<file path="src/rtl/secp256k1_pkg.sv">
// Shared secp256k1 constants and encodings used by the inverter front end and point units.
package secp256k1_pkg;

  localparam logic [255:0] P =
    256'hFFFFFFFF_FFFFFFFF_FFFFFFFF_FFFFFFFF_FFFFFFFF_FFFFFFFF_FFFFFFFE_FFFFFC2F;

  typedef enum logic [1:0] {
    ERR_OK      = 2'b00,
    ERR_ZERO    = 2'b01,
    ERR_RANGE   = 2'b10,
    ERR_TIMEOUT = 2'b11
  } err_e;

  typedef enum logic [2:0] {
    S_IDLE,
    S_CHECK,
    S_LAUNCH,
    S_BUSY,
    S_RESP
  } state_e;

endpackage

</file>
<file path="src/rtl/mod_inv_arbiter_if.sv">
// Requester-side request/response bundle of the modular-inverter arbiter.
interface mod_inv_arbiter_if #(
  parameter int unsigned NUM_REQ = 4
);
  logic [NUM_REQ-1:0]     req_valid;
  logic [256*NUM_REQ-1:0] req_operand;
  logic [NUM_REQ-1:0]     req_ready;
  logic [NUM_REQ-1:0]     resp_valid;
  logic [NUM_REQ-1:0]     resp_ready;
  logic [255:0]           resp_data;
  logic [1:0]             resp_err;

  // Arbiter side
  modport slave (
    input  req_valid, req_operand, resp_ready,
    output req_ready, resp_valid, resp_data, resp_err
  );

  // Requester side
  modport master (
    output req_valid, req_operand, resp_ready,
    input  req_ready, resp_valid, resp_data, resp_err
  );
endinterface

</file>
<file path="src/rtl/rr_arbiter.sv">
// Combinational round-robin arbiter: one-hot grant and binary id of the first
// requester after last_i (with wrap).
module rr_arbiter #(
  parameter int unsigned NUM_REQ = 4,
  parameter int unsigned IDW     = (NUM_REQ > 1) ? $clog2(NUM_REQ) : 1
) (
  input  logic [NUM_REQ-1:0] req_i,
  input  logic [IDW-1:0]     last_i,
  output logic [NUM_REQ-1:0] grant_o,
  output logic [IDW-1:0]     id_o
);
  logic [IDW-1:0] idx;

  // Scan farthest-to-nearest so the last hit written is the nearest one after last_i
  always_comb begin
    grant_o = '0;
    id_o    = '0;
    idx     = '0;
    for (int unsigned off = NUM_REQ; off >= 1; off--) begin
      idx = IDW'((32'(last_i) + off) % NUM_REQ);
      if (req_i[idx]) begin
        grant_o      = '0;
        grant_o[idx] = 1'b1;
        id_o         = idx;
      end
    end
  end
endmodule

</file>
<file path="src/rtl/mod_inv_arbiter.sv">
// mod_inv_arbiter: round-robin front end for the shared secp256k1 modular inverter.
// Screens operands, launches the inverter, supervises it with a timeout and
// returns result/error on the granted requester's response channel.
module mod_inv_arbiter #(
  parameter int unsigned  NUM_REQ        = 4,
  parameter int unsigned  TIMEOUT_CYCLES = 4096,
  parameter logic [255:0] P              = secp256k1_pkg::P
) (
  input  logic             clk,
  input  logic             reset,
  mod_inv_arbiter_if.slave req_if,
  output logic             inv_start,
  output logic [255:0]     inv_operand,
  input  logic             inv_done,
  input  logic [255:0]     inv_result,
  output logic             inv_abort,
  output logic             busy,
  output logic [31:0]      ops_done
);
  import secp256k1_pkg::*;

  localparam int unsigned IDW  = (NUM_REQ > 1) ? $clog2(NUM_REQ) : 1;
  localparam int unsigned CNTW = (TIMEOUT_CYCLES > 1) ? $clog2(TIMEOUT_CYCLES) : 1;

  state_e             state_q, state_d;
  err_e               err_q, err_d;
  logic [IDW-1:0]     gid_q, gid_d;
  logic [IDW-1:0]     rr_last_q, rr_last_d;
  logic [IDW-1:0]     win_id;
  logic [NUM_REQ-1:0] grant;
  logic [255:0]       operand_q, operand_d;
  logic [255:0]       data_q, data_d;
  logic [255:0]       win_op;
  logic [CNTW-1:0]    cnt_q, cnt_d;
  logic [31:0]        ops_q, ops_d;

  rr_arbiter #(
    .NUM_REQ (NUM_REQ),
    .IDW     (IDW)
  ) u_rr (
    .req_i   (req_if.req_valid),
    .last_i  (rr_last_q),
    .grant_o (grant),
    .id_o    (win_id)
  );

  assign win_op           = req_if.req_operand[256*win_id +: 256];
  assign req_if.req_ready = (state_q == S_IDLE) ? grant : '0;
  assign req_if.resp_data = data_q;
  assign req_if.resp_err  = err_q;
  assign inv_operand      = operand_q;
  assign busy             = (state_q != S_IDLE);
  assign ops_done         = ops_q;

  // State and datapath registers
  always_ff @(posedge clk) begin
    if (reset) begin
      state_q   <= S_IDLE;
      err_q     <= ERR_OK;
      gid_q     <= '0;
      rr_last_q <= IDW'(NUM_REQ - 1);
      operand_q <= '0;
      data_q    <= '0;
      cnt_q     <= '0;
      ops_q     <= '0;
    end else begin
      state_q   <= state_d;
      err_q     <= err_d;
      gid_q     <= gid_d;
      rr_last_q <= rr_last_d;
      operand_q <= operand_d;
      data_q    <= data_d;
      cnt_q     <= cnt_d;
      ops_q     <= ops_d;
    end
  end

  // Next-state logic and inverter control strobes
  always_comb begin
    state_d   = state_q;
    err_d     = err_q;
    gid_d     = gid_q;
    rr_last_d = rr_last_q;
    operand_d = operand_q;
    data_d    = data_q;
    cnt_d     = cnt_q;
    ops_d     = ops_q;
    inv_start = 1'b0;
    inv_abort = 1'b0;
    unique case (state_q)
      S_IDLE: begin
        if (|grant) begin
          operand_d = win_op;
          gid_d     = win_id;
          rr_last_d = win_id;
          state_d   = S_CHECK;
        end
      end
      S_CHECK: begin
        if (operand_q == '0) begin
          err_d   = ERR_ZERO;
          data_d  = '0;
          state_d = S_RESP;
        end else if (operand_q >= P) begin
          err_d   = ERR_RANGE;
          data_d  = '0;
          state_d = S_RESP;
        end else begin
          state_d = S_LAUNCH;
        end
      end
      S_LAUNCH: begin
        inv_start = 1'b1;
        cnt_d     = '0;
        state_d   = S_BUSY;
      end
      S_BUSY: begin
        cnt_d = cnt_q + 1'b1;
        if (inv_done) begin
          data_d  = inv_result;
          err_d   = ERR_OK;
          state_d = S_RESP;
        end else if (cnt_q == CNTW'(TIMEOUT_CYCLES - 1)) begin
          inv_abort = 1'b1;
          data_d    = '0;
          err_d     = ERR_TIMEOUT;
          state_d   = S_RESP;
        end
      end
      S_RESP: begin
        if (req_if.resp_ready[gid_q]) begin
          if (err_q == ERR_OK) ops_d = ops_q + 32'd1;
          state_d = S_IDLE;
        end
      end
      default: state_d = S_IDLE;
    endcase
  end

  // One-hot response valid toward the granted requester
  always_comb begin
    req_if.resp_valid = '0;
    if (state_q == S_RESP) req_if.resp_valid[gid_q] = 1'b1;
  end
endmodule

</file>
<file path="src/flat_wrapper.sv">
// flat-port wrapper written by rule: the top's interface ports become plain ports
module mod_inv_arbiter_flat import secp256k1_pkg::*;
#(
  parameter int unsigned  NUM_REQ        = 4,
  parameter int unsigned  TIMEOUT_CYCLES = 4096,
  parameter logic [255:0] P              = secp256k1_pkg::P
)
  (clk, reset, inv_start, inv_operand, inv_done, inv_result, inv_abort, busy, ops_done, req_if_req_valid, req_if_req_operand, req_if_resp_ready, req_if_req_ready, req_if_resp_valid, req_if_resp_data, req_if_resp_err);
  mod_inv_arbiter_if #(.NUM_REQ(NUM_REQ)) req_if_i ();
  input  logic clk;
  input  logic reset;
  output logic inv_start;
  output logic [255:0] inv_operand;
  input  logic inv_done;
  input  logic [255:0] inv_result;
  output logic inv_abort;
  output logic busy;
  output logic [31:0] ops_done;
  input wire logic [$bits(req_if_i.req_valid)-1:0] req_if_req_valid;
  input wire logic [$bits(req_if_i.req_operand)-1:0] req_if_req_operand;
  input wire logic [$bits(req_if_i.resp_ready)-1:0] req_if_resp_ready;
  output wire logic [$bits(req_if_i.req_ready)-1:0] req_if_req_ready;
  output wire logic [$bits(req_if_i.resp_valid)-1:0] req_if_resp_valid;
  output wire logic [$bits(req_if_i.resp_data)-1:0] req_if_resp_data;
  output wire logic [$bits(req_if_i.resp_err)-1:0] req_if_resp_err;
  assign req_if_i.req_valid = req_if_req_valid;
  assign req_if_i.req_operand = req_if_req_operand;
  assign req_if_i.resp_ready = req_if_resp_ready;
  assign req_if_req_ready = req_if_i.req_ready;
  assign req_if_resp_valid = req_if_i.resp_valid;
  assign req_if_resp_data = req_if_i.resp_data;
  assign req_if_resp_err = req_if_i.resp_err;
  mod_inv_arbiter #(.NUM_REQ(NUM_REQ), .TIMEOUT_CYCLES(TIMEOUT_CYCLES), .P(P)) u_core (.clk(clk), .reset(reset), .req_if(req_if_i), .inv_start(inv_start), .inv_operand(inv_operand), .inv_done(inv_done), .inv_result(inv_result), .inv_abort(inv_abort), .busy(busy), .ops_done(ops_done));
endmodule
</file>
<file path="config.mk">
export PLATFORM = ihp-sg13g2
export DESIGN_NAME = mod_inv_arbiter_flat
export DESIGN_NICKNAME = d
export VERILOG_FILES = /design/src/rtl/secp256k1_pkg.sv /design/src/rtl/mod_inv_arbiter_if.sv /design/src/rtl/rr_arbiter.sv /design/src/rtl/mod_inv_arbiter.sv /design/src/flat_wrapper.sv
export SDC_FILE = /design/constraint.sdc
export NUM_CORES = 2
export LEC_CHECK = 0
export ABC_AREA = 1
export BUFFER_PORTS_ARGS = -buffer_cell sg13g2_buf_4
export CAP_MARGIN = 5
export CORE_AREA = 22 22 613 616
export DETAILED_ROUTE_END_ITERATION = 12
export DIE_AREA = 0 0 635 638
export GPL_TIMING_DRIVEN = 0
export PLACE_DENSITY = 0.39
export SETUP_SLACK_MARGIN = 0.1
export SYNTH_ARGS = -nofsm -noshare
export SYNTH_HDL_FRONTEND = slang
export SYNTH_SLANG_ARGS = --single-unit
</file>
<file path="constraint.sdc">
create_clock -name clk -period 3.4 [get_ports clk]
set_clock_uncertainty 0.2 [all_clocks]
set_input_delay 0.34 -clock clk [delete_from_list [all_inputs] [get_ports clk]]
set_output_delay 0.34 -clock clk [all_outputs]
set_load 0.1 [all_outputs]
</file>
* After elaboration in Yosys (flattened, before gate mapping)
Cells that the tools add are included.
** Cells by class
- Magnitude comparators :: 11
- Shifts and indexed selects :: 1
- Add/sub/neg operators :: 6
- Eq/ne operators :: 9
- Reduce and logical (&&, ||, !) cells :: 16
- Muxes and demuxes :: 52
** Operator list (count)
- $mux 256 :: 4
- $shiftx 1024x11->256 :: 1
- $pmux 256 s2 :: 1
- $ge 256x256->1 const B :: 1
- $logic_not 256->1 :: 1
- $add 32x1->32 const B :: 1
- $mux 4 :: 6
- $pmux 12 s2 :: 1
- $mux 3 :: 6
- $mux 2 :: 8
- $lt 2x3->1 const B :: 5
- $pmux 3 s5 :: 1
- $mux 1 :: 14
- $add 12x1->12 const B :: 1
- $eq 12x12->1 const B :: 1
- $bmux 1 s2 :: 5
- $demux 1 s2 :: 5
- $ge 2x1->1 const B :: 5
- $reduce_and 3->1 :: 3
- $eq 3x2->1 const B :: 2
- $logic_and 1x1->1 :: 5
- $add 2x1->2 const B :: 2
- $add 2x2->2 const B :: 2
- $pmux 2 s2 :: 1
- other kinds (12) :: 13
** Storage, ports and cells
- Input bits :: 1291
- Output and inout bits :: 557
- Word-level logic and storage cells :: 103
- Flip-flop bits (word level) :: 565

* Longest topological paths before layout
- Word-level depth :: 12
- Gate-level depth with buffers :: 22
- Gate-level depth less buffers :: 16

* By module
Synthesis repeated with hierarchy kept, for this count alone.
** Unflattened totals
- Cells, all modules :: 4279
- Area total of the unflattened synthesis :: 63628.6 um2
** By module, submodules not included
- mod_inv_arbiter :: seq. area each 27678.7 um2, instances 1, cells an instance 4216, area each 63089.7 um2
- rr_arbiter :: seq. area each 0.0 um2, instances 1, cells an instance 63, area each 538.9 um2

* Worst setup path before layout
No wires, ideal clock.
- Kind :: input-to-output
- From :: input port req_if_req_valid[2]
- To :: output port req_if_req_ready[3]
- Slack :: 1040 ps
- Stages :: 9
- Buffers on the path :: 2
- Data required time :: 2860 ps
- Data arrival time :: 1820 ps
- Cells stage by stage :: buf_1 > nand2_1 > o21ai_1 > nand2_1 > and2_1 > buf_4 > o21ai_1 > nor2b_1 > nor3_1
** On the way
- Word-level cells in the longest chain between the ends :: 7
- Elaborated cells between the ends (all ways) :: 13
- Classes of those cells :: mux: 13
** RTL lines
- start: declaration :: RTL line flat_wrapper.sv:19 : input wire logic [$bits(req_if_i.req_valid)-1:0] req_if_req_valid;
- $bmux 1 s2 :: RTL line rr_arbiter.sv:21 : if (req_i[idx]) begin
- $mux 1 (not written as such) :: RTL line rr_arbiter.sv:21
- $mux 4 (3 in a row) :: RTL line rr_arbiter.sv:21
- $mux 4 (*) :: RTL line rr_arbiter.sv:21
- $mux 4 (*) :: RTL line mod_inv_arbiter.sv:48 : assign req_if.req_ready = (state_q == S_IDLE) ? grant : '0;
- end: declaration :: RTL line flat_wrapper.sv:22 : output wire logic [$bits(req_if_i.req_ready)-1:0] req_if_req_ready;
Every way passes the cells marked *; elsewhere a longest branch is shown, timed or not. The select of a mux whose other input is x is not followed.

* Final worst setup path
- From :: register u_core.rr_last_q[0]
- To :: register u_core.operand_q[51], in the netlist u_core.inv_operand[51]
** On the way
- Word-level cells in the longest chain between the ends :: 11
- Elaborated cells between the ends (all ways) :: 43
- Classes of those cells :: add/sub: 4; order compare: 8; shift: 1; mux: 24; reduce/logical: 6
** RTL lines
- start: declaration :: RTL line mod_inv_arbiter.sv:28 : logic [IDW-1:0] rr_last_q, rr_last_d;
- start signal: assignment :: RTL line mod_inv_arbiter.sv:61 : rr_last_q <= IDW'(NUM_REQ - 1);
- start signal: assignment :: RTL line mod_inv_arbiter.sv:70 : rr_last_q <= rr_last_d;
- parallel branches: the longest is 11 deep, another holds $add 2x1->2
- end signal: assignment :: RTL line mod_inv_arbiter.sv:71 : operand_q <= operand_d;
- end: declaration :: RTL line mod_inv_arbiter.sv:31 : logic [255:0] operand_q, operand_d;
Several ways; the timed one is not identified. The select of a mux whose other input is x is not followed.
A chain may end at the register's enable or synchronous reset.

==> impl_metrics.csv <==
group,metric,value,unit
run_status,outcome,"finished, violations left",
run_status,violations,"max-fanout violations",
timing,report.final.slew_viol_count,0,
floorplanning,fp.dieW,635,um
placement,dp_cells,8118,
hold_path,hold_depth,1,
layout,mostFrequentLayoutCells,"1904 x buf_4, 1343 x nand2_1, 1232 x nand2b_1, 670 x nor2_1",
detailed_routing,vias_per_cell,5.395,
job,max-cap-violations,0,
detailed_routing,drt_pre_antenna_iters,5,
global_route,grt_pass1_vias,48250,
clock_network,clock_latency,0.40,ns
placement,io_buffers,1845,
worst_setup_path,cp.depth,24,
power,cellPowerDensity,397.5,mW/mm^2
floorplanning,taps,0,
synth,synth_cell_types,33,
worst_setup_path,cp_common_cell,"nand2_1",
floorplanning,rows,156,
timing,final.min_clock_period,2.964,ns
layout,final_layout_size_suffix_gt1_share,27.80,%
clock_network,h-tree-depth,4,
timing,relSlewSlack,80.95,%
clock_network,root_buffer,"buf_16",
synth,ys_warn_count,1,
synth,postSynthCellCount,5389,
floorplanning,initial_core_util,20.32,%
detailed_routing,wl_per_cell,48.40,um
floorplanning,die_area,0.4051,sq mm
placement,hpwl,367200,um
worst_setup_path,critical-path-slowest-cell,"dlygate4sd3_1",
timing,worst_pin_slew,0.4777,ns
clock_network,cts.sinks,565,
worst_setup_path,worstPathRequired,3.48,ns
timing,fin_ws,0.4356,ns
timing,finalCritPeriodShare,87.19,%
layout,fillers,23715,
synth,avgSynthCellArea,13.14,sq um
timing,setup_viol_count_final,0,
timing,hold_viol,0,
layout,layout_commonest_cell,"buf_4",
global_route,grt_util_all_layers,12.75,%
detailed_routing,drtIter0Drc,2471,
placement,gp_congestion,0.6662,
worst_setup_path,r2r_cells,24,
layout,syn2layout_area_growth,60.58,%
synth,yosysSeqAreaShare,39.09,%
worst_setup_path,worstPathMaxFanout,8,
layout,fin_nets,9821,
global_route,overflow,0,
synth,ys.flop_type,"dfrbpq_1",
global_route,antenna_found_initial,15,
floorplanning,die_y,638,um
worst_setup_path,critPathArrivalTime,3.05,ns
layout,instances_no_fill,8541,
layout,final_core_util,32.64,%
clock_network,cts_buffers,88,
worst_setup_path,path_cells,"buf_8 > buf_16 > buf_1 > nor2_2 > nand2_1 > and2_1 > buf_2 > nand2_1 > nand2_1 > nand2_1 > nand2_1 > nand2_2 > buf_8 > inv_8 > buf_8 > buf_8 > buf_8 > buf_1 > nand2b_1 > nand3_1 > dlygate4sd3_1 > nand2_1 > nor2_1 > nor2_1",
timing,fmax,337.3,MHz
power,power_leakage,15460,nW
worst_setup_path,worst-path-buf-inv,11,
global_route,grt_pass1_wl,527300,um
detailed_routing,totalWireLength,413400,um
detailed_routing,ant_nets,0,
worst_setup_path,endpoint_kind,"flop",
synth,synth_seq_cells,565,
clock_network,clkTransAtPathRegs,0.03,ns
detailed_routing,vias,46077,
detailed_routing,drc,0,
timing,fin_worst_hold_slack,0.09594,ns
timing,rsz0062_at_grt,"no",
synth,syn_area,0.07082,sq mm
worst_setup_path,cp_top_family,"buffers and inverters",
worst_setup_path,start_kind,"flop",
clock_network,cts_tree,"done",
floorplanning,io-pin-count,1848,
floorplanning,core-area,0.3484,sq mm
worst_setup_path,cp_slowest_stage_delay,0.38,ns
power,design_power_total,45.20,mW
hold_path,min_path_type,"flop to flop",
clock_network,max-clock-path-buffers,3,
global_route,grt_max_degree,17,
power,vdd_drop_max,0.01441,V
worst_setup_path,worstSetupPathType,"flop to flop",
timing,fanout_violations,1,
placement,place_ws,-0.1477,ns
[power by group]
| part | internal [mW] | switching [mW] | total, mW |
|---|---|---|---|
| sequential | 10.8 | 0.755 | 11.5 |
| clock | 4.15 | 2.43 | 6.59 |
| combinational | 10.1 | 17.0 | 27.1 |
| total | 25.0 | 20.1 | 45.2 |
[kinds of logic (layout without fill, tap and decap cells)]
group | Yosys count | in the layout | synth area share [%]
AND/OR/NAND/NOR | 4017 | 4017 | 46.78
flip-flops | 565 | 565 | 39.09
buffers and inverters | 499 | 3085 | 10.12
AO/OA/AOI/OAI | 307 | 307 | 4.002
other | 1 | 567 | 0.01025
[worst register-to-register path, stage by stage (launching register included)]
cell and delay [ns]:
dfrbpq_1 0.19, buf_8 0.08, buf_16 0.06, buf_1 0.17, nor2_2 0.09, nand2_1 0.05, and2_1 0.09, buf_2 0.08
nand2_1 0.07, nand2_1 0.06, nand2_1 0.05, nand2_1 0.04, nand2_2 0.11, buf_8 0.14, inv_8 0.06, buf_8 0.10
buf_8 0.12, buf_8 0.10, buf_1 0.22, nand2b_1 0.11, nand3_1 0.05, dlygate4sd3_1 0.38, nand2_1 0.10, nor2_1 0.09
nor2_1 0.04
[cell usage after synthesis, types with 16 or more instances]
| cell type | instances | area share [%] |
|---|---|---|
| buf_8 | 161 | 5.4 |
| nor2_2 | 115 | 1.8 |
| inv_1 | 108 | 0.83 |
| buf_16 | 16 | 1.0 |
| nand2_1 | 1344 | 14 |
| nor3_1 | 45 | 0.58 |
| a21oi_1 | 283 | 3.6 |
| nand4_1 | 20 | 0.31 |
| nand2b_1 | 1232 | 16 |
| dfrbpq_1 | 565 | 39 |
| buf_4 | 57 | 1.2 |
| buf_1 | 109 | 1.1 |
| buf_2 | 40 | 0.51 |
| nor2_1 | 671 | 6.9 |
| nand3_1 | 548 | 7.0 |
[routing by layer]
layer / wire, um / part of all wire [%] / global-route usage [%]
Metal2: 201600 / 49 / 28.27
Metal5: 371 / 0.090 / 0.09658
Metal3: 203300 / 49 / 22.84
Metal4: 8134 / 2.0 / 0.2171
[metrics by stage]
stage | TNS (ns) | instance area, sq um
finish | 0 | 113700
global route | 0 | 113700
CTS | 0 | 113100
detailed placement | -1.077 | 104000
global placement | 0 | 101700
floorplan | 0 | 74910
[final cells by class]
| class | instances | area (sq um) | area share (%) |
|---|---|---|---|
| Inverter | 116 | 660.4 | 0.5808 |
| Clock inverter | 2 | 12.70 | 0.01117 |
| Multi-Input combinational cell | 4324 | 35970 | 31.63 |
| Antenna cell | 2 | 10.89 | 0.009573 |
| Buffer | 383 | 6505 | 5.720 |
| Sequential cell | 565 | 27680 | 24.34 |
| Tie cell | 565 | 4101 | 3.606 |
| Timing Repair Buffer | 2487 | 34380 | 30.23 |
| Clock buffer | 97 | 4400 | 3.869 |
[timing repair]
item                                   CTS  global route
setup endpoints to repair               57            62
pin swaps                                0             1
hold buffers                           284            37
endpoints found under the hold margin  275            14
gates resized for setup                  3            10
setup buffers                            0             1
[registers in the layout (all words and copies together), names as in the netlist]
signal                   cells
u_core.req_if.resp_data    256
u_core.req_if.resp_err       2
u_core.gid_q                 2
u_core.state_q               3
u_core.inv_operand         256
u_core.cnt_q                12
u_core.ops_done             32
u_core.rr_last_q             2
[worst paths after layout]
check	startpoint	endpoint	slack (ns)
worst max register to register	u_core.rr_last_q[0]$_SDFFE_PP1P_	u_core.inv_operand[51]$_SDFFE_PP0P_	0.44
worst min-delay path	u_core.ops_done[31]$_SDFFE_PP0P_	u_core.ops_done[31]$_SDFFE_PP0P_	0.1
worst min register to register	u_core.ops_done[31]$_SDFFE_PP0P_	u_core.ops_done[31]$_SDFFE_PP0P_	0.1
worst max-delay path	u_core.rr_last_q[0]$_SDFFE_PP1P_	u_core.inv_operand[51]$_SDFFE_PP0P_	0.44
No activity file was read; power rests on OpenSTA's default activity.
